[config.mk]
export PLATFORM = ihp-sg13g2
export DESIGN_NAME = bcd_scan_controller_flat
export DESIGN_NICKNAME = d
export VERILOG_FILES = /design/src/rtl/bcd_scan_controller_pkg.sv /design/src/rtl/bcd_scan_controller_if.sv /design/src/rtl/bcd_scan_controller_bin4_to_bcd.sv /design/src/rtl/bcd_scan_controller.sv /design/src/flat_wrapper.sv
export SDC_FILE = /design/constraint.sdc
export NUM_CORES = 1
export LEC_CHECK = 0
export BUFFER_PORTS_ARGS = -buffer_cell sg13g2_buf_4
export CAP_MARGIN = 20
export CORE_ASPECT_RATIO = 0.5
export CORE_MARGIN = 24
export CORE_UTILIZATION = 52
export DETAILED_ROUTE_END_ITERATION = 10
export GPL_TIMING_DRIVEN = 0
export PLACE_DENSITY_LB_ADDON = 0.25
export SYNTH_ARGS = -nofsm -noshare
export SYNTH_HDL_FRONTEND = slang
export SYNTH_SLANG_ARGS = --single-unit
[constraint.sdc]
create_clock -name clock -period 3.4 [get_ports clock]
set_clock_uncertainty 0.2 [all_clocks]
set_input_delay 0.17 -clock clock [delete_from_list [all_inputs] [get_ports clock]]
set_output_delay 0.17 -clock clock [all_outputs]
set_load 0.05 [all_outputs]
[src/rtl/bcd_scan_controller_pkg.sv]
// Shared definitions for the two-digit BCD scan controller: scan states,
// digit-enable and blank constants, and the active-low segment table.
package bcd_scan_controller_pkg;

    typedef enum logic [1:0] {
        ST_UNITS   = 2'd0,
        ST_BLANK_U = 2'd1,
        ST_TENS    = 2'd2,
        ST_BLANK_T = 2'd3
    } scan_state_t;

    localparam logic [1:0] DIGIT_UNITS = 2'b10;
    localparam logic [1:0] DIGIT_TENS  = 2'b01;
    localparam logic [1:0] DIGIT_OFF   = 2'b11;

    localparam logic [6:0] SEG_BLANK = 7'h7F;

    // Active-low {g,f,e,d,c,b,a} patterns for decimal digits 0..9.
    localparam logic [6:0] SEG_TABLE [10] = '{
        7'h40, 7'h79, 7'h24, 7'h30, 7'h19,
        7'h12, 7'h02, 7'h78, 7'h00, 7'h10
    };

    function automatic logic [6:0] seg_enc(input logic [3:0] digit);
        logic [6:0] w_seg;
        w_seg = SEG_BLANK;
        if (digit <= 4'd9) begin
            w_seg = SEG_TABLE[digit];
        end
        return w_seg;
    endfunction

endpackage

[src/rtl/bcd_scan_controller_if.sv]
// Switch/display side bundle of the BCD scan controller. The board side
// drives the controls (master); the controller drives the display (slave).
interface bcd_scan_controller_if;

    logic       enable;
    logic       up_down;
    logic       load;
    logic [3:0] load_value;
    logic [3:0] count;
    logic [7:0] bcd;
    logic       wrap;
    logic [6:0] seg_n;
    logic [1:0] digit_n;

    modport master (
        output enable, up_down, load, load_value,
        input  count, bcd, wrap, seg_n, digit_n
    );

    modport slave (
        input  enable, up_down, load, load_value,
        output count, bcd, wrap, seg_n, digit_n
    );

endinterface

[src/rtl/bcd_scan_controller_bin4_to_bcd.sv]
// Combinational 4-bit binary to two-digit BCD converter; tens is 0 or 1.
module bin4_to_bcd (
    input  logic [3:0] i_bin,
    output logic [7:0] o_bcd
);

    logic       w_tens;
    logic [3:0] w_units;

    assign w_tens  = (i_bin >= 4'd10);
    assign w_units = i_bin - (w_tens ? 4'd10 : 4'd0);
    assign o_bcd   = {3'b000, w_tens, w_units};

endmodule

[src/rtl/bcd_scan_controller.sv]
// Tick prescaler, 4-bit up/down counter with load, registered BCD value and
// a four-state scan that multiplexes tens/units onto one segment bus.
module bcd_scan_controller
    import bcd_scan_controller_pkg::*;
#(
    parameter int TICK_DIV = 50_000_000,
    parameter int SCAN_DIV = 50_000
) (
    input  logic                  clock,
    input  logic                  reset_n,
    bcd_scan_controller_if.slave  bus
);

    localparam int PW = (TICK_DIV > 2) ? $clog2(TICK_DIV) : 1;
    localparam int SW = (SCAN_DIV > 2) ? $clog2(SCAN_DIV) : 1;
    localparam logic [PW-1:0] TICK_MAX = PW'(TICK_DIV - 1);
    localparam logic [SW-1:0] SCAN_MAX = SW'(SCAN_DIV - 1);

    logic [PW-1:0] r_presc;
    logic [3:0]    r_count;
    logic          r_wrap;
    logic [7:0]    r_bcd;
    logic [SW-1:0] r_scan;
    scan_state_t   r_state;
    logic [6:0]    r_seg_n;
    logic [1:0]    r_digit_n;

    logic          w_tick;
    logic [7:0]    w_bcd;

    assign w_tick = bus.enable && (r_presc == TICK_MAX);

    bin4_to_bcd u_bin4_to_bcd (
        .i_bin (r_count),
        .o_bcd (w_bcd)
    );

    // NOTE: every state register uses <= so all flops sample the values from
    // before the edge; a blocking = here would chain updates within one edge.
    // NOTE: reset is asynchronous, so the sensitivity list carries negedge
    // reset_n and outputs blank without waiting for a clock.
    always_ff @(posedge clock or negedge reset_n) begin
        if (!reset_n) begin
            r_presc <= '0;
            r_count <= 4'd0;
            r_wrap  <= 1'b0;
            r_bcd   <= 8'h00;
        end else begin
            r_bcd <= w_bcd;
            if (bus.load) begin
                // Load restarts the tick phase and swallows a coincident tick.
                r_count <= bus.load_value;
                r_presc <= '0;
                r_wrap  <= 1'b0;
            end else begin
                if (bus.enable) begin
                    r_presc <= (r_presc == TICK_MAX) ? '0 : r_presc + 1'b1;
                end
                if (w_tick) begin
                    if (bus.up_down) begin
                        r_count <= r_count + 4'd1;
                        r_wrap  <= (r_count == 4'd15);
                    end else begin
                        r_count <= r_count - 4'd1;
                        r_wrap  <= (r_count == 4'd0);
                    end
                end else begin
                    r_wrap <= 1'b0;
                end
            end
        end
    end

    // Outputs are registered from the current state, so the display lags the
    // state by one cycle while keeping seg_n and digit_n edge-aligned.
    always_ff @(posedge clock or negedge reset_n) begin
        if (!reset_n) begin
            r_state   <= ST_BLANK_T;
            r_scan    <= '0;
            r_seg_n   <= SEG_BLANK;
            r_digit_n <= DIGIT_OFF;
        end else begin
            unique case (r_state)
                ST_UNITS: begin
                    r_digit_n <= DIGIT_UNITS;
                    r_seg_n   <= seg_enc(r_bcd[3:0]);
                    if (r_scan == SCAN_MAX) begin
                        r_scan  <= '0;
                        r_state <= ST_BLANK_U;
                    end else begin
                        r_scan <= r_scan + 1'b1;
                    end
                end
                ST_BLANK_U: begin
                    r_digit_n <= DIGIT_OFF;
                    r_seg_n   <= SEG_BLANK;
                    r_state   <= ST_TENS;
                end
                ST_TENS: begin
                    r_digit_n <= DIGIT_TENS;
                    r_seg_n   <= (r_bcd[7:4] == 4'd0) ? SEG_BLANK
                                                      : seg_enc(r_bcd[7:4]);
                    if (r_scan == SCAN_MAX) begin
                        r_scan  <= '0;
                        r_state <= ST_BLANK_T;
                    end else begin
                        r_scan <= r_scan + 1'b1;
                    end
                end
                ST_BLANK_T: begin
                    r_digit_n <= DIGIT_OFF;
                    r_seg_n   <= SEG_BLANK;
                    r_state   <= ST_UNITS;
                end
                default: begin
                    r_digit_n <= DIGIT_OFF;
                    r_seg_n   <= SEG_BLANK;
                    r_state   <= ST_BLANK_T;
                end
            endcase
        end
    end

    assign bus.count   = r_count;
    assign bus.wrap    = r_wrap;
    assign bus.bcd     = r_bcd;
    assign bus.seg_n   = r_seg_n;
    assign bus.digit_n = r_digit_n;

endmodule

[src/flat_wrapper.sv]
// flat-port wrapper written by rule: the top's interface ports become plain ports
module bcd_scan_controller_flat import bcd_scan_controller_pkg::*;
#(
    parameter int TICK_DIV = 50_000_000,
    parameter int SCAN_DIV = 50_000
)
  (clock, reset_n, bus_enable, bus_up_down, bus_load, bus_load_value, bus_count, bus_bcd, bus_wrap, bus_seg_n, bus_digit_n);
  bcd_scan_controller_if bus_i ();
  input  logic clock;
  input  logic reset_n;
  input wire logic [$bits(bus_i.enable)-1:0] bus_enable;
  input wire logic [$bits(bus_i.up_down)-1:0] bus_up_down;
  input wire logic [$bits(bus_i.load)-1:0] bus_load;
  input wire logic [$bits(bus_i.load_value)-1:0] bus_load_value;
  output wire logic [$bits(bus_i.count)-1:0] bus_count;
  output wire logic [$bits(bus_i.bcd)-1:0] bus_bcd;
  output wire logic [$bits(bus_i.wrap)-1:0] bus_wrap;
  output wire logic [$bits(bus_i.seg_n)-1:0] bus_seg_n;
  output wire logic [$bits(bus_i.digit_n)-1:0] bus_digit_n;
  assign bus_i.enable = bus_enable;
  assign bus_i.up_down = bus_up_down;
  assign bus_i.load = bus_load;
  assign bus_i.load_value = bus_load_value;
  assign bus_count = bus_i.count;
  assign bus_bcd = bus_i.bcd;
  assign bus_wrap = bus_i.wrap;
  assign bus_seg_n = bus_i.seg_n;
  assign bus_digit_n = bus_i.digit_n;
  bcd_scan_controller #(.TICK_DIV(TICK_DIV), .SCAN_DIV(SCAN_DIV)) u_core (.clock(clock), .reset_n(reset_n), .bus(bus_i));
endmodule
After elaboration in Yosys (flattened, before gate mapping)
Memories as Yosys holds them, arrays and structs flattened.
Cells that the tools add are included.
{ "op_classes": {"addsub": 5, "mul": 0, "div_mod_pow": 0, "order_cmp": 5, "n_eq_ne": 8, "shift": 0, "muxes": 23, "n_bitwise": 2, "n_reduce_logical": 9} }
{ "op_table": {"columns": ["cell", "n"], "rows": [
  ["26-bit 2-to-1 mux", 3],
  ["7-bit 2-to-1 mux", 7],
  ["26-bit by 1-bit adder with 26-bit output (second input constant)", 1],
  ["26-bit equality test (second input constant)", 1],
  ["7-bit one-hot mux with 3 select lines", 1],
  ["16-bit by 1-bit adder with 16-bit output (second input constant)", 1],
  ["16-bit equality test (second input constant)", 1],
  ["16-bit 2-to-1 mux", 1],
  ["4-bit 2-to-1 mux", 4],
  ["5-bit >= comparator (second input constant)", 2],
  ["4-bit logical NOT", 2],
  ["2-bit one-hot mux with 4 select lines", 1],
  ["2-bit one-hot mux with 3 select lines", 1],
  ["1-bit NOT with 5-bit output", 1],
  ["4-bit NOT with 5-bit output", 1],
  ["4-bit by 1-bit adder with 4-bit output (second input constant)", 1],
  ["2-bit equality test (second input constant)", 2],
  ["4-bit equality test (second input constant)", 1],
  ["4-bit >= comparator (second input constant)", 1],
  ["1-bit by 4-bit less-or-equal comparator with 1-bit output (second input constant)", 1],
  ["4-bit less-or-equal comparator (second input constant)", 1],
  ["2-bit 2-to-1 mux", 2],
  ["2-bit by 1-bit inequality test with 1-bit output (second input constant)", 2],
  ["2-bit nonzero test", 2],
  ["8 further kinds", 11]
]} }
{ "totals": {"register_bits": 63, "latchBits": 0, "ram_bits": 0, "romBits": 224, "in_bits": 9, "mem_count": 2} }
{ "memory_table": {"columns": ["memory", "depth", "width", "rd", "rd_ports_with_merged_regs", "wr", "line", "text"], "rows": [
  ["(no name shown)", 16, 7, 1, 0, 0, "bcd_scan_controller_pkg.sv:28", "w_seg = SEG_TABLE[digit];"],
  ["(no name shown)", 16, 7, 1, 0, 0, "bcd_scan_controller_pkg.sv:28", null]
]} }

Longest topological paths before layout
Gate-level depths: netlist of run 1.
{ "depth": {"ltp_word": 7, "ltp_mapped": 6, "depth_no_buf": 5} }

By module
Synthesis of run 1 repeated with hierarchy kept, for this count alone.
{ "unflattened": {"hier_cells": 387, "hier_area_um2": 6306.8} }
{ "by_module_without_submodules": {"columns": ["mod", "n_inst", "cells_per_inst", "area_each_um2"], "rows": [
  ["bcd_scan_controller", 1, 373, 6196.1],
  ["bin4_to_bcd", 1, 14, 110.7]
]} }

Worst setup path after synthesis of run 1
No wires, ideal clock.
{ "synth_timing": {"path_kind": "flip-flop to flip-flop", "startpoint": "register u_core.r_presc[3]", "endpoint": "register u_core.r_presc[20]", "arrival_ps": 1064, "setup_slack_ps": 2012, "stages_incl_launch_ff": 7, "n_path_buf": 1, "synth_period_minus_slack_ps": 1388, "cell_sequence": "dfrbpq_1 nand4_1 nor4_2 buf_8 nand4_1 xor2_1 nor2_1"} }
{ "synth_via": {"elab_chain_len": 4} }
{ "synth_rtl": {"columns": ["item", "line", "text"], "rows": [
  ["from (decl)", "bcd_scan_controller.sv:19", "logic [PW-1:0] r_presc;"],
  ["from (signal assigned)", "bcd_scan_controller.sv:57", "r_presc <= (r_presc == TICK_MAX) ? '0 : r_presc + 1'b1;"],
  ["26-bit by 1-bit adder with 26-bit output or 26-bit equality test (tied branches)", "bcd_scan_controller.sv:57", null],
  ["26-bit 2-to-1 mux *", "bcd_scan_controller.sv:57", null],
  ["26-bit 2-to-1 mux *", "bcd_scan_controller.sv:56", "if (bus.enable) begin"],
  ["26-bit 2-to-1 mux *", "bcd_scan_controller.sv:50", "if (bus.load) begin"]
]} }
Mark *: on every way between the ends. The rest lies on a longest branch, timed or not. The select of a mux whose other input is x is not followed.
A chain may end at the register's enable or synchronous reset.

Worst setup path after layout of run 1
{ "layout_timing": {"startpoint": "register u_core.r_presc[2]", "endpoint": "register u_core.r_presc[18]"} }
The elaborated chain is that of the path after synthesis.

==> metrics.cfg, run 1 <==
[die]
die_x_um = 196
core_area_um2 = 10000
dieArea_um2 = 23900
core.rowCount = 18
die_y_um = 122
num_io_pins = 31
nWellTaps = 0
initial_core_util_pct = 56.6

[clocking]
worst_skew_pair.late_latency_ps = 290
cts.reportedPaths.clkPinSlew_ps = 30
cts_tree = built
clockBufferDepth = 2
cts_made_buffers = 17
clk_root_buffer_cell = buf_8
cts_setup_buffers = 0
cts_hold_buf = 8
clock-sinks = 63
cts_resized = 0
htree_levels = 4

[final_layout]
diodes = 0
area_growth_pct = 24.9
final.fill_count = 434
utilization_pct = 70.8
nets = 409
fin_cells = 399
drive_gt1_share_pct = 13.0

[routing]
wl_um = 9540
vias_per_cell = 6.26
wl_per_cell_um = 23.9
first_iter_violations = 190
wl_metal3_um = 3910
drcViolationCount = 0
wl_metal4_um = 301
drt-metal2-wl_um = 5330
ant_nets = 0
num_vias = 2499
drt-pass1-iter-count = 4

[yosys]
yosysSeqAreaShare_pct = 54.3
synth_area_per_cell_um2 = 17.4
ys_warn_count = 1
synth_ff_type = dfrbpq_1
synthTopCellsByArea = dfrbpq_1 (54%), xor2_1 (4.9%), xnor2_1 (4.3%), nor2_1 (4.2%), nand2_1 (4.0%)
synth_cell_types = 31
syn_area_um2 = 5680
ys_ff_latch = 63
synth.largest_area_cell = dfrbpq_1
yosysTopAreaCellShare_pct = 54.3
synth_cells = 327

[placement]
post-place-cells = 373
placement.io_buffers = 27
dpl.hpwl_um = 6820
place_congestion = 0.503

[timing]
report.final.slew_viol_count = 0
hold_violations = 0
drv_fanout = 1
fin_crit_ps = 1840
slew_headroom_pct = 87.0
finalCritPeriodShare_pct = 54.1
holdWs_ps = 23.6
fmax_ghz = 0.544
setup_violations = 0
finalSetupTns_ps = 0
rsz0062_at_grt = false
worst_pin_slew_ps = 325

[status]
outcome = finished, violations left
violations = max-fanout violations

[critical_path]
cp_max_fo = 8
end_kind = flop
setup.worst_path.start_class = flop
worstPathArrival_ps = 1810
cp.required_ps = 3370
crit_type = flop to flop

[global_route]
grt_remaining_overflow = 0
grt_max_degree = 17
grt_pass1_wl_um = 15900
grt_pass1_vias = 2541
grt_antenna_before_repair = 0
gr-usage-all-layers_pct = 5.82

[flow_run]
maxCapViolations = 0

[pwr]
ir_drop_mv = 3.22
power_density_nw_per_um2 = 303
power.leakage_uw = 0.242

[min_path]
hold_class = input port to async pin

## layout by cell type, fill, tap and decap left out, types with 4 or more instances in the layout
cell            n
buf_16         16
nand3_1        11
buf_1          27
inv_1          19
dfrbpq_1       63
buf_4          27
or2_1           4
nor3_1         10
nand2b_1        4
and3_1          5
nand4_1        14
nor2_1         33
a21oi_1        16
xor2_1         19
nand2_1        31
nor2b_1         6
o21ai_1        17
nor4_1          7
xnor2_1        17
and2_1         12
a21o_1          4
dlygate4sd3_1   8
or3_1           4
and4_1          6
## routing by layer
metal   up-vias  global-route usage [%]  part of all wire [%]
Metal1     1304                       -                     -
Metal2     1129                    16.2                    56
Metal3       66                    8.26                    41
Metal4        0                       0                   3.2
Metal5        -                       0                     0
## area by class of cell
| type | instances | area (um2) | area share (%) |
|---|---|---|---|
| tie | 3 | 21.8 | 0.307 |
| inverter | 18 | 98.0 | 1.38 |
| clock inverter | 1 | 5.44 | 0.0767 |
| multi-input combinational | 230 | 2340 | 33.0 |
| sequential | 63 | 3090 | 43.5 |
| timing repair buffer | 52 | 646 | 9.10 |
| clock buffer | 17 | 749 | 10.6 |
| buffer | 15 | 147 | 2.07 |
## worst max-delay path, cell delays in order (launching register included)
cell and delay [ps]:
dfrbpq_1 240, nand4_1 280, nor4_2 320, buf_8 140
buf_1 160, nand4_1 190, xor2_1 130, nor2_1 50
## logic make-up (layout without fill, tap and decap cells)
family | after synthesis | after routing | share of synthesized area [%]
buf+inv | 33 | 103 | 4.31
mux | 1 | 1 | 0.319
simple gates | 151 | 151 | 24.4
flops | 63 | 63 | 54.3
compound gates | 42 | 42 | 7.25
other cells | 1 | 3 | 0.128
xor+xnor | 36 | 36 | 9.20
## report_power, final
part	total [uW]	switching [uW]	internal, uW
registers	1040	11.2	1020
clock network	964	261	703
logic	150	92.6	57.4
total	2150	365	1780
## sequential cells by signal, indices dropped and copies added, names as in the netlist
name and count:
u_core.r_presc 26, u_core.bus.count 4, u_core.r_scan 16, u_core.bus.seg_n 7
u_core.bus.bcd 5, u_core.bus.wrap 1, u_core.r_state 2, u_core.bus.digit_n 2
## synthesized netlist by cell type (2+ instances only)
cell	n
and3_1	5
nor2_1	33
buf_1	10
buf_2	3
a22oi_1	3
inv_1	18
nand2_1	31
nor3_1	10
a21oi_1	16
o21ai_1	17
nand4_1	14
or2_1	4
a221oi_1	2
xnor2_1	17
nor2b_1	6
dfrbpq_1	63
xor2_1	19
nor4_1	7
or3_1	4
and2_1	12
nand3_1	11
buf_8	2
a21o_1	4
and4_1	6
nand2b_1	4
## through the flow
stage / power (uW) / instance area [um2] / setup slack, ps
global placement: 1180 / 6090 / 1850
finish: 2150 / 7090 / 1560
floorplan: 1130 / 5690 / 2010
detailed placement: 1190 / 6210 / 1620
global route: 2210 / 7090 / 1430
CTS: 2160 / 7090 / 1570
## final timing paths
kind	start	end	slack, ps	cells past startpoint
worst max-delay path	u_core.r_presc[2]	u_core.r_presc[18]	1560	7
worst min-delay path	reset_n	u_core.r_scan[8]	20	2
worst max register to register	u_core.r_presc[2]	u_core.r_presc[18]	1560	7
worst min register to register	u_core.r_scan[2]	u_core.r_scan[2]	80	1
max in group asynchronous	reset_n	u_core.r_scan[15]	2640	3
min in group clock	u_core.r_scan[2]	u_core.r_scan[2]	80	1
(Power assumes the default switching activity.)
==> run 2, diff against run 1 <==
clock period = 1.5 ns   (was 3.4 ns; I/O delays follow)
==> run 2 against run 1 <==
The run ends with max-fanout violations, negative setup slack unresolved. Global-route usage grew 0.11 points. First-iteration DRC count rose by 14%. Sequential power grew 130%. Clock-buffer cell count is the same. Utilization grew 2.4 points. Combinational power increased by 130%. Worst setup slack lost 1600 ps. Largest cell class unchanged.
==> metrics.cfg, run 2 (synthesized netlist as in run 1, its figures left out) <==
[status]
outcome = finished, violations left
violations = max-fanout violations, negative setup slack

[pwr]
seq_power_share_pct = 48.2
clkPwrFrac_pct = 44.8
p_int_uw = 4050
power_density_nw_per_um2 = 665
power.leakage_uw = 0.234
p_total_uw = 4870
pwr-share-comb_pct = 7.1
power_switching_uw = 828
swShare_pct = 17.0
ir_drop_mv = 7.72

[die]
num_io_pins = 31
core.rowCount = 18
nWellTaps = 0
die_x_um = 196
core_area_um2 = 10000
dieArea_um2 = 23900
initial_core_util_pct = 56.6
die_y_um = 122

[critical_path]
cp_max_fo = 8
worstPathArrival_ps = 1500
startpoint = u_core.r_presc[3]
r2r_slack_ps = -50
end_kind = flop
r2r_end = u_core.r_presc[24]
worstSetupEndpoint = u_core.r_presc[24]
crit_type = flop to flop
ff2ff_path_depth = 8
regToRegStartpoint = u_core.r_presc[3]
setup.worst_path.start_class = flop
cp.required_ps = 1450

[routing]
ant_nets = 0
wl_um = 9950
num_vias = 2577
first_iter_violations = 216
wl_per_cell_um = 24.0
drcViolationCount = 0
drt-pass1-iter-count = 4
vias_per_cell = 6.21

[clocking]
cts_made_buffers = 17
clk_root_buffer_cell = buf_8
cts.reportedPaths.clkPinSlew_ps = 30
clockBufferDepth = 2
clock-sinks = 63
cts_tree = built
worst_skew_pair.late_latency_ps = 290
htree_levels = 4

[timing]
setup_violations = 4
fmax_ghz = 0.646
slew_headroom_pct = 87.0
finalCritPeriodShare_pct = 103
drv_fanout = 1
worst_pin_slew_ps = 325
report.final.slew_viol_count = 0
hold_violations = 0
rsz0062_at_grt = true
setup_ws_ps = -47.6
finalSetupTns_ps = -75.3
fin_crit_ps = 1550

[final_layout]
utilization_pct = 73.1
layout_common_cells = dfrbpq_1 (54), buf_1 (37), nor2_1 (33)
area_growth_pct = 29.1
largest_reg_flops = 26
regMostFlops = u_core.r_presc
final_common_cell = dfrbpq_1
diodes = 0
drive_gt1_share_pct = 17.6
fin_cells = 415
nets = 425

[global_route]
grt_pass1_vias = 2604
grt_pass1_wl_um = 16200
grt_max_degree = 17
grt_remaining_overflow = 0
grt_antenna_before_repair = 0
gr-usage-all-layers_pct = 5.93

[placement]
place_ws_ps = -281
dpl.hpwl_um = 6820
post-place-cells = 373
place_congestion = 0.503
placement.io_buffers = 27

[flow_run]
maxCapViolations = 0

[min_path]
hold_class = flop to flop

## run 2: how the worst min path moves through the flow
| stage | from | end | cells past startpoint |
|---|---|---|---|
| 2_1_floorplan | reset_n | u_core.bus.bcd[0] | 0 |
| 3_3_place_gp | bus_load_value[1] | u_core.bus.count[1] | 3 |
| 3_5_place_dp | bus_load_value[1] | u_core.bus.count[1] | 3 |
| 4_1_cts | u_core.r_scan[2] | u_core.r_scan[2] | 1 |
| 5_1_grt | u_core.r_scan[2] | u_core.r_scan[2] | 1 |
| 6_report | u_core.r_scan[2] | u_core.r_scan[2] | 1 |
## run 2: final cells by class
| cell class | count | area, um2 |
|---|---|---|
| buffer | 15 | 149 |
| clock buffer | 17 | 749 |
| clock inverter | 1 | 5.44 |
| fill | 407 | 2690 |
| inverter | 18 | 98.0 |
| multi-input combinational | 230 | 2380 |
| sequential | 63 | 3100 |
| tie | 3 | 21.8 |
| timing repair buffer | 68 | 827 |
## run 2: per-layer routing
metal | part of all wire [%] | GRT usage, % | up-vias | wire length (um)
Metal1 | - | - | 1338 | -
Metal2 | 57 | 16.4 | 1187 | 5670
Metal3 | 40 | 8.46 | 52 | 4020
Metal4 | 2.7 | 0 | 0 | 265
Metal5 | 0 | 0 | - | 0
## run 2: repair_timing
item                                   in CTS  in global routing
hold buffers                                8                  0
setup endpoints to repair                  14                 22
resized for setup                          10                 11
endpoints found under the hold margin      19                  0
pin swaps                                   7                 10
setup buffers                               8                 10
## run 2: power by group through the flow
| stage | Sequential, uW | Clock, uW | Combinational, uW |
|---|---|---|---|
| 2_1_floorplan | 2390 | 0 | 156 |
| 3_3_place_gp | 2370 | 0 | 306 |
| 3_5_place_dp | 2360 | 0 | 326 |
| 4_1_cts | 2350 | 2210 | 344 |
| 5_1_grt | 2350 | 2290 | 373 |
| 6_report | 2350 | 2180 | 344 |
## run 2: through the flow
step,instance area [um2],hold WS [ps]
final,7330,84.0
after global routing,7330,102
after CTS,7190,87.3
after detailed placement,6210,46.3
after global placement,6090,45.7
after floorplan,5690,-28.0
## run 2: critical path, cell delays in order, from the launching register on
cell	delay [ps]
dfrbpq_2	190
nand4_1	130
buf_2	120
nor4_2	210
buf_8	130
buf_16	70
nand4_1	120
xor2_1	140
nor2_1	100
==> run 3, diff against run 2 <==
CTS_BUF_LIST = sg13g2_buf_4 sg13g2_buf_8 sg13g2_buf_16   (was default)
CTS_CLUSTER_SIZE = 6   (was default)
SKIP_LAST_GASP = 1   (was default)
==> run 3 against run 2 <==
The run still ends with max-fanout violations, negative setup slack unresolved. Final area barely moved. Routed wire length fell by 0.58%. Via count is 0.70% lower. Critical path depth unchanged. Sequential power barely moved. Global-route usage did not move. Die area did not move. Worst setup slack better by 40 ps. Maximum frequency rose by 2.7%. Clock-buffer cell count stayed put. Non-clock buffer count did not move.
==> metrics.cfg, run 3 (synthesized netlist as in run 1, its figures left out) <==
[timing]
slew_headroom_pct = 87.0
worst_pin_slew_ps = 325
fmax_ghz = 0.663
fin_crit_ps = 1510
setup_ws_ps = -7.41
setup_violations = 2
report.final.slew_viol_count = 0
hold_violations = 0
finalCritPeriodShare_pct = 100
drv_fanout = 1
rsz0062_at_grt = true

[placement]
post-place-cells = 373
place_congestion = 0.503
place_ws_ps = -281
dpl.hpwl_um = 6820
placement.io_buffers = 27

[pwr]
seq_power_share_pct = 48.1
power.leakage_uw = 0.234
p_int_uw = 4050
swShare_pct = 17.0
power_switching_uw = 828
clkPwrFrac_pct = 44.8
ir_drop_mv = 7.74
pwr-share-comb_pct = 7.0
power_density_nw_per_um2 = 665

[status]
outcome = finished, violations left
violations = max-fanout violations, negative setup slack

[routing]
num_vias = 2559
wl_um = 9890
vias_per_cell = 6.17
wl_per_cell_um = 23.8
drt-pass1-iter-count = 4
ant_nets = 0
first_iter_violations = 194
drcViolationCount = 0

[critical_path]
cp_slowest_stage_delay_ps = 210
path_cells = nand4_1 -> buf_2 -> nor4_2 -> buf_8 -> buf_16 -> nand4_1 -> xor2_1 -> nor2_1
cp.required_ps = 1470
crit_path_top_delay_cell = nor4_2
crit_type = flop to flop
end_kind = flop
path_delay_family = simple AND/OR/NAND/NOR gates
cp_max_fo = 8
worst-path-buf-inv = 3
cp.depth = 8
setup.worst_path.start_class = flop
ff2ff_path_depth = 8
worst_path_most_repeated_cell = nand4_1
worstPathArrival_ps = 1470

[die]
die_x_um = 196
num_io_pins = 31
die_y_um = 122
dieArea_um2 = 23900
core_area_um2 = 10000
initial_core_util_pct = 56.6
nWellTaps = 0
core.rowCount = 18

[final_layout]
utilization_pct = 73.1
layout_common_cells = dfrbpq_1 (54), buf_1 (37), nor2_1 (33)
drive_gt1_share_pct = 17.1
fin_cells = 415
area_growth_pct = 29.1
diodes = 0
largest_reg_flops = 26
nets = 425
final_common_cell = dfrbpq_1
regMostFlops = u_core.r_presc

[clocking]
clockBufferDepth = 2
cts_made_buffers = 17
htree_levels = 4
cts.reportedPaths.clkPinSlew_ps = 30
cts_tree = built
worst_skew_pair.late_latency_ps = 290
clk_root_buffer_cell = buf_8
clock-sinks = 63

[global_route]
grt_pass1_wl_um = 16200
grt_pass1_vias = 2604
grt_remaining_overflow = 0
grt_max_degree = 17
gr-usage-all-layers_pct = 5.93
grt_antenna_before_repair = 0

[flow_run]
maxCapViolations = 0

[min_path]
hold_class = flop to flop
whs_path_depth = 1

-- run 3: cell types whose count changed in the layout (fill, tap and decap cells not counted) --
| cell | delta |
|---|---|
| and3_1 | +1 |
| and3_2 | -1 |
| nand2_2 | -1 |
| nand2_1 | +1 |
-- run 3: path summary, 6_finish.rpt --
| check | startpoint | endpoint | slack [ps] |
|---|---|---|---|
| worst max register to register | u_core.r_presc[3] | u_core.r_presc[18] | -7 |
| worst min-delay path | u_core.r_scan[2] | u_core.r_scan[2] | 80 |
| worst min register to register | u_core.r_scan[2] | u_core.r_scan[2] | 80 |
| min in group asynchronous | reset_n | u_core.r_scan[8] | 300 |
| worst max-delay path | u_core.r_presc[3] | u_core.r_presc[18] | -7 |
| max in group asynchronous | reset_n | u_core.r_scan[15] | 460 |
-- run 3: power by group through the flow --
stage          Clock (uW)  Sequential (uW)  Combinational [uW]
3_5_place_dp            0             2360                 326
2_1_floorplan           0             2390                 156
6_report             2180             2350                 344
4_1_cts              2210             2350                 344
5_1_grt              2290             2350                 372
3_3_place_gp            0             2370                 306
-- run 3: layer usage --
| layer | track usage [%] | up-vias | wire, um |
|---|---|---|---|
| Metal1 | - | 1334 | - |
| Metal2 | 16.4 | 1174 | 5660 |
| Metal3 | 8.46 | 51 | 4000 |
| Metal4 | 0 | 0 | 237 |
| Metal5 | 0 | - | 0 |
-- run 3: what timing repair did --
action	4_1_cts	5_1_grt
pin swaps	7	10
setup buffers	8	10
resized for setup	10	9
endpoints found under the setup margin	14	22
gates cloned	0	0
endpoints found under the hold margin	19	0
hold buffers	8	0
-- run 3: area by class of cell --
class                      count  area (um2)
sequential                    63        3100
fill                         405        2700
multi-input combinational    230        2380
timing repair buffer          68         827
clock buffer                  17         749
buffer                        15         149
inverter                      18        98.0
tie                            3        21.8
clock inverter                 1        5.44
-- run 3: stage by stage --
stage,hold WS [ps],setup TNS (ps),power (uW),instance area (um2)
5_1_grt,102,-946,5010,7330
3_5_place_dp,46.3,-2260,2690,6210
2_1_floorplan,-28.0,0,2550,5690
4_1_cts,87.3,0,4900,7190
3_3_place_gp,45.7,-297,2670,6090
6_report,84.0,-10.8,4880,7330
